## src/rtl/mania_playfield.sv

```systemverilog
// Four-lane falling-note playfield: note slots, per-frame scroll, key judging and the
// registered RGB444 pixel for vgac. Define MANIA_COMBO_EN to build the combo counter.
module mania_playfield #(
  parameter int N_NOTES    = 4,
  parameter int SPEED      = 4,
  parameter int JUDGE_ROW  = 420,
  parameter int HIT_WINDOW = 16,
  parameter int NOTE_H     = 12,
  parameter int LANE_X0    = 240,
  parameter int LANE_W     = 40
) (
  input  logic        clk,
  input  logic        rst,
  input  logic [8:0]  row_addr,
  input  logic [9:0]  col_addr,
  input  logic        rdn,
  input  logic [3:0]  key,
  input  logic        spawn_valid,
  input  logic [1:0]  spawn_lane,
  output logic        spawn_ready,
  output logic [11:0] d_in,
  output logic [3:0]  hit_pulse,
  output logic [3:0]  miss_pulse,
  output logic [15:0] score,
  output logic [9:0]  combo
);

  localparam int SW = (N_NOTES > 1) ? $clog2(N_NOTES) : 1;
  localparam logic [10:0] WIN_LO  = 11'(JUDGE_ROW - HIT_WINDOW);
  localparam logic [10:0] WIN_HI  = 11'(JUDGE_ROW + HIT_WINDOW);
  localparam logic [10:0] HALF_H  = 11'(NOTE_H / 2);
  localparam logic [10:0] JUDGE_V = 11'(JUDGE_ROW);
  localparam logic [9:0]  SPEED_V = 10'(SPEED);

  logic [N_NOTES-1:0] valid_r [4];
  logic [9:0]         y_r     [4][N_NOTES];
  logic [N_NOTES-1:0] valid_n_s [4];
  logic [9:0]         y_n_s     [4][N_NOTES];

  logic [8:0]  row_q_r;
  logic        update_r;
  logic        ready_en_r;
  logic [3:0]  key_q_r;
  logic [3:0]  pending_r;
  logic [11:0] d_in_r;
  logic [3:0]  hit_r;
  logic [3:0]  miss_r;
  logic [15:0] score_r;

  logic        frame_start_s;
  logic [3:0]  rise_s;
  logic [3:0]  lane_free_s;
  logic [3:0]  pend_n_s;
  logic [3:0]  hit_n_s;
  logic [3:0]  miss_n_s;
  logic [9:0]  ny_s;
  logic        found_s;
  logic [SW-1:0] best_s;
  logic [SW-1:0] spawn_slot_s;
  logic [16:0] score_sum_s;
  logic [15:0] score_n_s;
  logic [11:0] pix_s;
  logic        in_lane_s;
  logic        note_px_s;
  logic        key_px_s;
  logic        edge_px_s;
  logic [10:0] row_ext_s;
  logic [10:0] col_ext_s;

  assign frame_start_s = (row_addr == 9'd0) && (row_q_r != 9'd0);
  assign rise_s        = key & ~key_q_r;
  always_comb begin
    for (int k = 0; k < 4; k++) lane_free_s[k] = ~&valid_r[k];
  end
  assign spawn_ready = ready_en_r & lane_free_s[spawn_lane] & ~update_r;

  assign d_in       = d_in_r;
  assign hit_pulse  = hit_r;
  assign miss_pulse = miss_r;
  assign score      = score_r;

  // Slot next state: scroll on update cycles, otherwise judge pending keys; spawn uses pre-hit free slots.
  always_comb begin
    valid_n_s    = valid_r;
    y_n_s        = y_r;
    pend_n_s     = pending_r | rise_s;
    hit_n_s      = 4'b0000;
    miss_n_s     = 4'b0000;
    ny_s         = 10'd0;
    found_s      = 1'b0;
    best_s       = '0;
    spawn_slot_s = '0;
    if (update_r) begin
      for (int k = 0; k < 4; k++) begin
        for (int s = 0; s < N_NOTES; s++) begin
          ny_s = y_r[k][s] + SPEED_V;
          if (valid_r[k][s] && ({1'b0, ny_s} > WIN_HI)) begin
            valid_n_s[k][s] = 1'b0;
            miss_n_s[k]     = 1'b1;
          end else if (valid_r[k][s]) begin
            y_n_s[k][s] = ny_s;
          end else begin
            y_n_s[k][s] = y_r[k][s];
          end
        end
      end
    end else begin
      for (int k = 0; k < 4; k++) begin
        found_s = 1'b0;
        best_s  = '0;
        for (int s = 0; s < N_NOTES; s++) begin
          if (valid_r[k][s] && ({1'b0, y_r[k][s]} >= WIN_LO) && ({1'b0, y_r[k][s]} <= WIN_HI)
              && (!found_s || (y_r[k][s] > y_r[k][best_s]))) begin
            found_s = 1'b1;
            best_s  = SW'(s);
          end else begin
            found_s = found_s;
          end
        end
        if (pend_n_s[k]) begin
          pend_n_s[k] = 1'b0;
          if (found_s) begin
            valid_n_s[k][best_s] = 1'b0;
            hit_n_s[k]           = 1'b1;
          end else begin
            hit_n_s[k] = 1'b0;
          end
        end else begin
          hit_n_s[k] = 1'b0;
        end
      end
    end
    for (int s = N_NOTES - 1; s >= 0; s--) begin
      if (!valid_r[spawn_lane][s]) spawn_slot_s = SW'(s);
      else spawn_slot_s = spawn_slot_s;
    end
    if (spawn_valid && spawn_ready) begin
      valid_n_s[spawn_lane][spawn_slot_s] = 1'b1;
      y_n_s[spawn_lane][spawn_slot_s]     = 10'd0;
    end else begin
      spawn_slot_s = spawn_slot_s;
    end
    score_sum_s = {1'b0, score_r} + 17'($countones(hit_n_s));
    if (score_sum_s[16]) score_n_s = 16'hFFFF;
    else score_n_s = score_sum_s[15:0];
  end

  // Pixel colour for the current row/column, in priority order.
  always_comb begin
    pix_s     = 12'h223;
    in_lane_s = 1'b0;
    note_px_s = 1'b0;
    key_px_s  = 1'b0;
    edge_px_s = 1'b0;
    row_ext_s = {2'b00, row_addr};
    col_ext_s = {1'b0, col_addr};
    for (int k = 0; k < 4; k++) begin
      if ((col_ext_s >= 11'(LANE_X0 + k * LANE_W)) && (col_ext_s < 11'(LANE_X0 + (k + 1) * LANE_W))) begin
        in_lane_s = 1'b1;
        key_px_s  = key[k];
        for (int s = 0; s < N_NOTES; s++) begin
          if (valid_r[k][s] && (row_ext_s + HALF_H > {1'b0, y_r[k][s]})
              && ({1'b0, y_r[k][s]} + HALF_H > row_ext_s)) note_px_s = 1'b1;
          else note_px_s = note_px_s;
        end
      end else begin
        in_lane_s = in_lane_s;
      end
    end
    for (int k = 0; k <= 4; k++) begin
      if (col_ext_s == 11'(LANE_X0 + k * LANE_W)) edge_px_s = 1'b1;
      else edge_px_s = edge_px_s;
    end
    if (rdn) pix_s = 12'h000;
    else if (note_px_s) pix_s = 12'hF80;
    else if (in_lane_s && (row_ext_s == JUDGE_V)) pix_s = 12'hFFF;
    else if (key_px_s) pix_s = 12'h446;
    else if (edge_px_s) pix_s = 12'h888;
    else pix_s = 12'h223;
  end

  // State, pulse and pixel registers.
  always_ff @(posedge clk or posedge rst) begin
    if (rst) begin
      for (int k = 0; k < 4; k++) begin
        valid_r[k] <= '0;
        for (int s = 0; s < N_NOTES; s++) y_r[k][s] <= 10'd0;
      end
      row_q_r    <= 9'd0;
      update_r   <= 1'b0;
      ready_en_r <= 1'b0;
      key_q_r    <= 4'b0000;
      pending_r  <= 4'b0000;
      d_in_r     <= 12'h000;
      hit_r      <= 4'b0000;
      miss_r     <= 4'b0000;
      score_r    <= 16'd0;
    end else begin
      valid_r    <= valid_n_s;
      y_r        <= y_n_s;
      row_q_r    <= row_addr;
      update_r   <= frame_start_s;
      ready_en_r <= 1'b1;
      key_q_r    <= key;
      pending_r  <= pend_n_s;
      d_in_r     <= pix_s;
      hit_r      <= hit_n_s;
      miss_r     <= miss_n_s;
      score_r    <= score_n_s;
    end
  end

`ifdef MANIA_COMBO_EN
  logic [9:0]  combo_r;
  logic [10:0] combo_sum_s;
  logic [9:0]  combo_n_s;

  // Combo grows per hit, saturates, and any miss in the cycle wins.
  always_comb begin
    combo_sum_s = {1'b0, combo_r} + 11'($countones(hit_n_s));
    if (miss_n_s != 4'b0000) combo_n_s = 10'd0;
    else if (combo_sum_s > 11'd1023) combo_n_s = 10'd1023;
    else combo_n_s = combo_sum_s[9:0];
  end

  // Combo register.
  always_ff @(posedge clk or posedge rst) begin
    if (rst) combo_r <= 10'd0;
    else combo_r <= combo_n_s;
  end

  assign combo = combo_r;
`else
  assign combo = 10'd0;
`endif

endmodule

```

## config.mk

```make
export PLATFORM = ihp-sg13g2
export DESIGN_NAME = mania_playfield
export DESIGN_NICKNAME = d
export VERILOG_FILES = /design/src/rtl/mania_playfield.sv
export SDC_FILE = /design/constraint.sdc
export NUM_CORES = 1
export LEC_CHECK = 0
export BUFFER_PORTS_ARGS = -buffer_cell sg13g2_buf_4
export CAP_MARGIN = 20
export CORE_UTILIZATION = 60
export DETAILED_ROUTE_END_ITERATION = 7
export PLACE_DENSITY_LB_ADDON = 0.15
export REMOVE_ABC_BUFFERS = 1
export SKIP_CTS_REPAIR_TIMING = 1
export SLEW_MARGIN = 20
export SYNTH_ARGS = -nofsm -noshare
export SYNTH_HDL_FRONTEND = slang
export SYNTH_SLANG_ARGS = --single-unit
```

## constraint.sdc

```tcl
create_clock -name clk -period 6.8 [get_ports clk]
set_clock_uncertainty 0.05 [all_clocks]
set_input_delay 1.02 -clock clk [delete_from_list [all_inputs] [get_ports clk]]
set_output_delay 1.02 -clock clk [all_outputs]
set_load 0.01 [all_outputs]
```

==> results of run 1 <==
==> critical path, stage by stage <==
cell	delay, ps
buf_4	90
buf_1	180
buf_1	190
buf_1	210
buf_1	230
buf_1	210
buf_1	200
nand3b_1	110
nand3b_1	90
a21o_1	120
nand3b_1	90
a21oi_1	70
o21ai_1	120
a22oi_1	120
o21ai_1	120
a21oi_1	90
o21ai_1	140
a21oi_1	100
a221oi_1	190
a21o_1	150
nand4_1	160
nor3_1	300
a21oi_1	130
==> per-stage QoR <==
step           hold WS, ps  power (mW)
3_3_place_gp           249        5.92
3_5_place_dp           266        6.05
4_1_cts                273        7.27
2_1_floorplan          231        4.92
6_report               270        7.42
5_1_grt                288        7.81
==> power by group through the flow <==
| stage | sequential, mW | combinational, mW | clock [mW] |
|---|---|---|---|
| after floorplan | 2.67 | 2.24 | 0 |
| after global placement | 2.65 | 3.27 | 0 |
| after detailed placement | 2.66 | 3.39 | 0 |
| after CTS | 2.65 | 3.41 | 1.22 |
| after global routing | 2.70 | 3.84 | 1.27 |
| final | 2.66 | 3.55 | 1.21 |
==> routing by layer <==
layer	vias to the layer above	wire (um)
Metal3	2310	57500
Metal1	13100	-
Metal5	-	734
Metal2	13100	53900
Metal4	93	15700
==> area by class of cell <==
type	count	area [sq um]	area share, %
flip-flops and latches	228	11200	24.3
clock buffers	41	1660	3.62
multi-input cells	2889	28500	61.9
inverters	220	1220	2.67
tie cells	11	79.8	0.174
clock inverters	1	10.9	0.0237
repair buffers	395	3340	7.27
==> sequential cells by signal (all words and copies together), names as in the netlist <==
signal and flops:
update_r 1, score 16, miss_pulse 4, ready_en_r 1, valid_r 16, d_in 9, y_r 160, row_q_r 9
hit_pulse 4, pending_r 4, key_q_r 4
==> worst max-delay path by stage <==
stage	from	end	slack (ps)	depth (start not counted)
after floorplan	rst	d_in[10]	1660	1
after global placement	row_addr[2]	d_in[8]	2450	23
after detailed placement	row_addr[2]	d_in[9]	2310	23
after CTS	y_r[75]	valid_r[5]	2640	20
after global routing	row_addr[2]	d_in[9]	2270	23
final	row_addr[2]	d_in[9]	2480	23
==> Yosys cell counts, types with 37 or more instances <==
cell type	count
a21o_1	90
a21oi_1	250
a221oi_1	117
a22oi_1	105
and2_1	80
and3_1	37
buf_1	294
buf_2	120
buf_4	67
dfrbpq_1	228
inv_1	207
mux2_1	40
nand2_1	309
nand2b_1	101
nand3_1	123
nand4_1	73
nor2_1	476
nor2b_1	88
nor3_1	129
nor4_1	60
o21ai_1	445
or2_1	57
xnor2_1	174
==> kinds of logic after synthesis <==
logic type / Yosys count / share of synthesized area, %
and+or+nand+nor: 1633 / 31.2
AOI/OAI and AO/OA: 1014 / 22.8
buffers and inverters: 720 / 13.0
DFF: 228 / 24.5
xor gates and xnor gates: 194 / 6.18
muxes: 48 / 2.22
other: 2 / 0.0319
==> results.md, run 1 <==
- Fmax: 231 MHz
- Max Cap Violations: 0
- Measured slew at the worst slew-check pin: 799 ps
- Most frequent cells in the layout: 476 x nor2_1, 445 x o21ai_1, 330 x buf_1
- CTS buffer count: 38
- Drt via density: 7.56
- Switching power: 3.13 mW
- Sequential share of power: 35.9%
- Post-place setup slack: 2310 ps
- Largest area contributor in the netlist: dfrbpq_1
- Mapped Cells: 3839
- Worst-skew pair later-pin latency: 320 ps
- Fin nets: 3812
- First-pass GRT wire length: 192000 um
- Via count: 28600
- Row cnt: 72
- Dominant synthesized flop cell: dfrbpq_1
- Status: complete, no violations
- Final Max Tran Viols: 0
- Total negative slack: 0 ps
- Design area: 0.0459 sq mm
- Post-synthesis sequential area ratio: 24.5%
- GR Overflow Total: 0
- Int Power: 4.29 mW
- Combinational power share: 47.8%
- Placed Area: 0.0443 sq mm
- DIE WIDTH: 311 um
- Min-delay src: score[15]
- Initial antenna violation count: 0
- N_taps: 0
- Largest net degree at the start of global routing: 9
- Antenna Cells: 0
- Hold depth: 1
- Final design utilization: 61.4%
- Hold Crit Class: register to register
- Critical Path RT: 6920 ps
- Count of antenna-violating nets left after detailed routing: 0
- Share of layout cells above drive strength 1: 4.04%
- Reg2reg path depth: 20
- Vias in the first global route: 26100
- Layout area overhead: 0.812%
- CTS tree: done
- Final setup viols: 0
- Drt first pass iters: 5
- Reg2reg setup slack: 2490 ps
- Port Buffers: 65
- DRT iter0 DRCs: 2846
- Peak supply drop: 0.00578 V
- Post-route insts no fill: 3785
- Synth Cell Area: 0.0456 sq mm
- Final Cycle Share: 63.6%
- Total GRT Usage: 16.8%
- Fill count: 4177
- Critical-path maximum fanout: 8
- Die Y: 311 um
- WL final: 128000 um
- GPL Wtd Cong: 0.600
- Num Clock Sinks: 228
- Fin worst setup slack: 2480 ps
- Die area: 0.0965 sq mm
- Share of the synthesized area in the top cell type: 24.5%
- Syn_area_per_cell: 11.9 sq um
- Dpl hpwl: 102000 um
- Initial core utilization: 60.9%
- # H-tree levels: 3
- GRT Metal3 Usage: 27.1%
- GR Layer Usage Metal2: 38.7%
- Setup CP Type: input port to register
- Most common cell after layout, fill and taps aside: nor2_1
- Final Hold Viols: 0
- Leak Pwr: 2020 nW
- RSZ-0062 raised after global routing: false
- Sw frac: 42.1%
- Core ar.: 0.0749 sq mm
- Clock-pin slew on the worst setup and hold paths: 20 ps
- Most Used Layer, Global Route: Metal2
- Metal4 Use GR: 2.67%
- Clock Power Share: 16.3%
- DRC: 0
- Syn. warnings: 1
- Final min period: 4320 ps
- Clock tree buffer depth: 3
- WP data arrival: 4450 ps
- #FFs+latches synth: 228
- Max-fanout violation count: 0
- Yosys cell types: 44
- Pwr/cell area: 162 mW/mm^2
- Setup crit start kind: input port
- Placed instance count: 3743
- Synth area leaders: dfrbpq_1 25%, o21ai_1 8.9%, nor2_1 7.6%
- FF-to-FF End: valid_r[5]
- Ports: 76
- Root Driver: buf_8
- Worst Hold Path EP: score[15]
- Avg WL per Cell: 33.8 um
- Critical path endpoint category: register
- Reg2reg start: y_r[75]
- Relative slew slack: 68.1%
(Power assumes the default switching activity.)
==> run 2: changes to the inputs <==
CORE_UTILIZATION = 59   (was 60)
clock period = 3.71 ns   (was 6.8 ns; I/O delays follow)
==> results.md, run 2 (synthesis results as in run 1) <==
- Hold Crit Class: register to register
- Largest net degree at the start of global routing: 9
- Vias in the first global route: 26300
- Worst path bufs/invs: 6
- WL final: 131000 um
- Critical-path maximum fanout: 8
- Sequential share of power: 34.8%
- Die area: 0.0979 sq mm
- Max Cap Violations: 0
- WL Metal4: 15700 um
- Drt via density: 7.54
- Critical Path RT: 3820 ps
- Biggest register: y_r
- Max Used Layer: Metal5
- Clock tree buffer depth: 3
- Core ar.: 0.0766 sq mm
- Pwr/cell area: 296 mW/mm^2
- Fin nets: 3887
- Layout area overhead: 2.56%
- Peak supply drop: 0.0126 V
- Share of layout cells above drive strength 1: 4.64%
- Relative slew slack: 67.1%
- Drt first pass iters: 6
- Total negative slack: 0 ps
- Fmax: 277 MHz
- Final setup viols: 0
- Port Buffers: 65
- Final Max Tran Viols: 0
- Final min period: 3610 ps
- Metal3 WL: 59000 um
- N_taps: 0
- DIE WIDTH: 313 um
- Antenna Cells: 0
- GR Overflow Total: 0
- Most common cell after layout, fill and taps aside: nor2_1
- WP data arrival: 3720 ps
- Total GRT Usage: 16.9%
- Setup crit start kind: register
- Root Driver: buf_16
- Int Power: 8.09 mW
- Final Cycle Share: 97.3%
- Die Y: 313 um
- Sw frac: 41.6%
- Largest register FFs: 160
- DRC: 0
- Combinational power share: 47.5%
- Critical path endpoint category: register
- Worst-skew pair later-pin latency: 280 ps
- GPL Wtd Cong: 0.578
- Setup CP Type: register to register
- CP cell instances: buf_1 > nand2_2 > or4_1 > a221oi_1 > and4_1 > a221oi_1 > buf_2 > buf_1 > buf_1 > or3_1 > o21ai_1 > a221oi_1 > buf_1 > buf_1 > o21ai_1 > nand4_1 > a21o_1 > nor4_1 > a221oi_1 > a221oi_1 > or2_1
- Row cnt: 73
- Switching power: 5.76 mW
- CP max stage delay: 260 ps
- Final Hold Viols: 0
- Clock-pin slew on the worst setup and hold paths: 30 ps
- DRT iter0 DRCs: 2931
- Count of antenna-violating nets left after detailed routing: 0
- # H-tree levels: 3
- WL Metal2: 55200 um
- Dpl hpwl: 106000 um
- CTS buffer count: 38
- Top Family by Delay on Critical Path: compound AO/OA/AOI/OAI gates
- Critical path's slowest cell: a221oi_1
- Initial antenna violation count: 0
- Fin worst setup slack: 100 ps
- First-pass GRT wire length: 194000 um
- Status: complete, no violations
- Max-fanout violation count: 0
- Post-place setup slack: 113 ps
- Via count: 29100
- Measured slew at the worst slew-check pin: 825 ps
- Most frequent cells in the layout: 475 x nor2_1, 445 x o21ai_1, 383 x buf_1
- Ports: 76
- Clock Power Share: 17.7%
- Post-route insts no fill: 3860
- Leak Pwr: 2080 nW
- Avg WL per Cell: 34.0 um
- Initial core utilization: 59.5%
- CTS tree: done
- Placed instance count: 3805
- Num Clock Sinks: 228
run 2: cell count changes in the layout (fill, tap and decap cells not counted), sizes merged:
cell,change
buf,+75
run 2: path summary, 6_finish.rpt:
kind	startpoint	endpoint	slack [ps]	depth (start not counted)
min in group asynchronous	rst	y_r[10]	680	2
worst max-delay path	y_r[114]	valid_r[11]	100	21
worst max register to register	y_r[114]	valid_r[11]	100	21
worst min register to register	score[15]	score[15]	270	1
worst min-delay path	score[15]	score[15]	270	1
max in group asynchronous	rst	y_r[86]	2020	6
run 2: worst reg2reg max path: cells and delay by family (launching register included):
kind	cells	stage delay [ps]
AND/OR/NAND/NOR	7	1150
flip-flops	1	220
buffers and inverters	6	820
AO/OA/AOI/OAI	8	1300
run 2: cell type report:
cell class                 instances  area, sq um
clock buffer                      41         1860
clock inverter                     1         10.9
fill                            4299        29800
inverter                         220         1220
multi-input combinational       2889        28500
sequential                       228        11200
tie                               11         79.8
timing repair buffer             470         3920
run 2: power by group through the flow:
stage	registers (mW)	logic, mW	clock network (mW)
finish	4.81	6.58	2.45
global route	4.88	7.13	2.55
CTS	4.79	6.35	2.44
detailed placement	4.81	6.30	0
global placement	4.79	6.09	0
floorplan	4.89	4.11	0
run 2: through the flow:
stage | util (%) | cell area (sq um) | hold WS, ps | total power, mW
global route | 61.1 | 46700 | 287 | 14.6
CTS | 60.9 | 46600 | 272 | 13.6
global placement | 58.5 | 44800 | 255 | 10.9
floorplan | - | 40900 | 231 | 9.01
detailed placement | 58.5 | 44800 | 265 | 11.1
finish | 61.1 | 46700 | 267 | 13.8
run 2: layer usage:
layer | vias to the layer above | track usage (%)
Metal3 | 2299 | 27.6
Metal5 | - | 0.203
Metal1 | 13300 | -
Metal2 | 13400 | 38.6
Metal4 | 133 | 2.47
==> run 3: changes to the inputs <==
ABC_AREA = 1   (was unset)
CORE_UTILIZATION = 58   (was 59)
==> results.md, run 3 <==
- Critical Path RT: 3850 ps
- Drt first pass iters: 5
- WL final: 108000 um
- CP max stage delay: 230 ps
- Most used cell, CP: nand2_2
- Initial core utilization: 58.6%
- Dominant synthesized flop cell: dfrbpq_1
- Final Hold Viols: 0
- Critical path's slowest cell: dfrbpq_2
- N_taps: 0
- Worst-skew pair later-pin latency: 320 ps
- Post-synthesis sequential area ratio: 28.6%
- Layout area overhead: 11.8%
- Final min period: 4300 ps
- WL Metal2: 47400 um
- Pwr/cell area: 285 mW/mm^2
- Leak Pwr: 1660 nW
- Hold Crit Class: register to register
- DRC: 0
- Vias in the first global route: 23300
- Post-route insts no fill: 3835
- DRT iter0 DRCs: 2502
- Fin nets: 3862
- Critical path endpoint category: register
- Reg2reg setup slack: -590 ps
- Ports: 76
- DIE WIDTH: 294 um
- Share of the synthesized area in the top cell type: 28.6%
- Core ar.: 0.0665 sq mm
- Reg2reg path depth: 50
- Largest register FFs: 160
- Yosys cell types: 40
- RSZ-0062 raised after global routing: true
- CTS tree: done
- Final Max Tran Viols: 0
- WP data arrival: 4440 ps
- Row cnt: 68
- GR Overflow Total: 0
- Relative slew slack: 83.2%
- #FFs+latches synth: 228
- Metal3 WL: 47100 um
- Num Clock Sinks: 228
- Fmax: 232 MHz
- Total GRT Usage: 15.8%
- Setup crit start kind: register
- Fin worst setup slack: -591 ps
- Reg2reg start: y_r[77]
- Drt via density: 6.65
- Failing checks: setup timing
- Port Buffers: 65
- Status: finished, violations left
- GPL Wtd Cong: 0.585
- Mapped Cells: 3457
- Multi-input logic area: 0.0226 sq mm
- Max Cap Violations: 0
- Via count: 25500
- Fill count: 3598
- First-pass GRT wire length: 161000 um
- Final setup viols: 26
- Biggest register: y_r
- Initial antenna violation count: 0
- Largest area contributor in the netlist: dfrbpq_1
- Synth Cell Area: 0.0390 sq mm
- CTS buffer count: 38
- Placed instance count: 3741
- Die Y: 294 um
- Most common cell after layout, fill and taps aside: nor2_1
- Peak supply drop: 0.00656 V
- Clock tree buffer depth: 3
- Most frequent cell after synthesis: nor2_1
- # H-tree levels: 3
- Clock-pin slew on the worst setup and hold paths: 30 ps
- FF-to-FF End: score[11]
- WL Metal4: 12800 um
- Dpl hpwl: 86600 um
- Root Driver: buf_8
- CP endpoint: score[11]
- Register area: 0.0112 sq mm
- Setup CP Type: register to register
- Most common library cells after synthesis: 580 x nor2_1, 467 x nand2_1, 423 x inv_1
- Largest net degree at the start of global routing: 9
- Syn. warnings: 1
- Share of layout cells above drive strength 1: 8.79%
- Critical-path maximum fanout: 7
- Crit. Startpoint: y_r[77]
- Die area: 0.0866 sq mm
- Syn_area_per_cell: 11.3 sq um
- Count of antenna-violating nets left after detailed routing: 0
- Max-fanout violation count: 0
- Final Cycle Share: 116%
- Synth area leaders: dfrbpq_1 29%, nor2_1 11%, nand2_1 8.7%
- Total negative slack: -10650 ps
- Avg WL per Cell: 28.2 um
- Antenna Cells: 0
- Most frequent cells in the layout: 570 x nor2_1, 505 x buf_1, 448 x nand2_1
- Measured slew at the worst slew-check pin: 422 ps
## run 3: cell types whose count changed after synthesis, sizes merged, moves of 72 or more
cell    delta
a21oi     -73
nor2     +107
nand2    +200
inv      +235
buf      -204
o21ai    -177
xnor2     -72
a221oi    -77
## run 3: worst max-delay path, delay by kind of cell, from the launching register on
kind                   cells  cell delay [ps]
DFF                        1              230
and+or+nand+nor           36             2720
AOI/OAI and AO/OA          5              390
buffers and inverters      9              790
## run 3: power by group
| group | switching [mW] | internal [mW] |
|---|---|---|
| Sequential | 0.539 | 4.11 |
| Combinational | 3.45 | 2.08 |
| Clock | 0.789 | 1.43 |
| Total | 4.78 | 7.62 |
## run 3: final cells by class
cell class / count / area share [%]
timing repair buffer: 623 / 12.4
inverter: 455 / 6.02
clock buffer: 41 / 3.82
tie: 11 / 0.183
clock inverter: 1 / 0.0250
sequential: 228 / 25.7
multi-input combinational: 2476 / 51.8
## run 3: logic make-up after synthesis
kind of cell	Yosys count	share of synthesized area [%]
compound gates	669	17.2
xor+xnor	121	4.50
buf+inv	751	14.1
other cells	2	0.0372
simple gates	1686	35.5
flops	228	28.6
## run 3: worst min-delay path by stage
stage,from,end,slack [ps],cells after the start
detailed placement,pending_r[3],pending_r[3],230,2
finish,pending_r[3],pending_r[3],240,2
global placement,pending_r[3],pending_r[3],250,2
CTS,pending_r[3],pending_r[3],240,2
floorplan,pending_r[1],pending_r[1],220,2
global route,key[3],key_q_r[3],250,1
## run 3: through the flow
step                worst slack, ps  hold WS, ps  instance area [sq um]  total power, mW  utilization (%)
floorplan                      -962          221                  36200             8.03                -
global placement               -249          245                  40900             9.67             61.5
detailed placement             -501          234                  40900             9.85             61.5
CTS                            -539          240                  42600             12.1             64.0
global route                   -913          254                  43600             13.1             65.5
finish                         -591          240                  43600             12.4             65.5
## run 3: per-layer routing
layer	track usage, %	share of wire [%]	vias to the layer above
Metal5	0.0800	0.62	-
Metal3	25.3	44	1768
Metal2	36.9	44	11500
Metal1	-	-	12100
Metal4	2.25	12	74
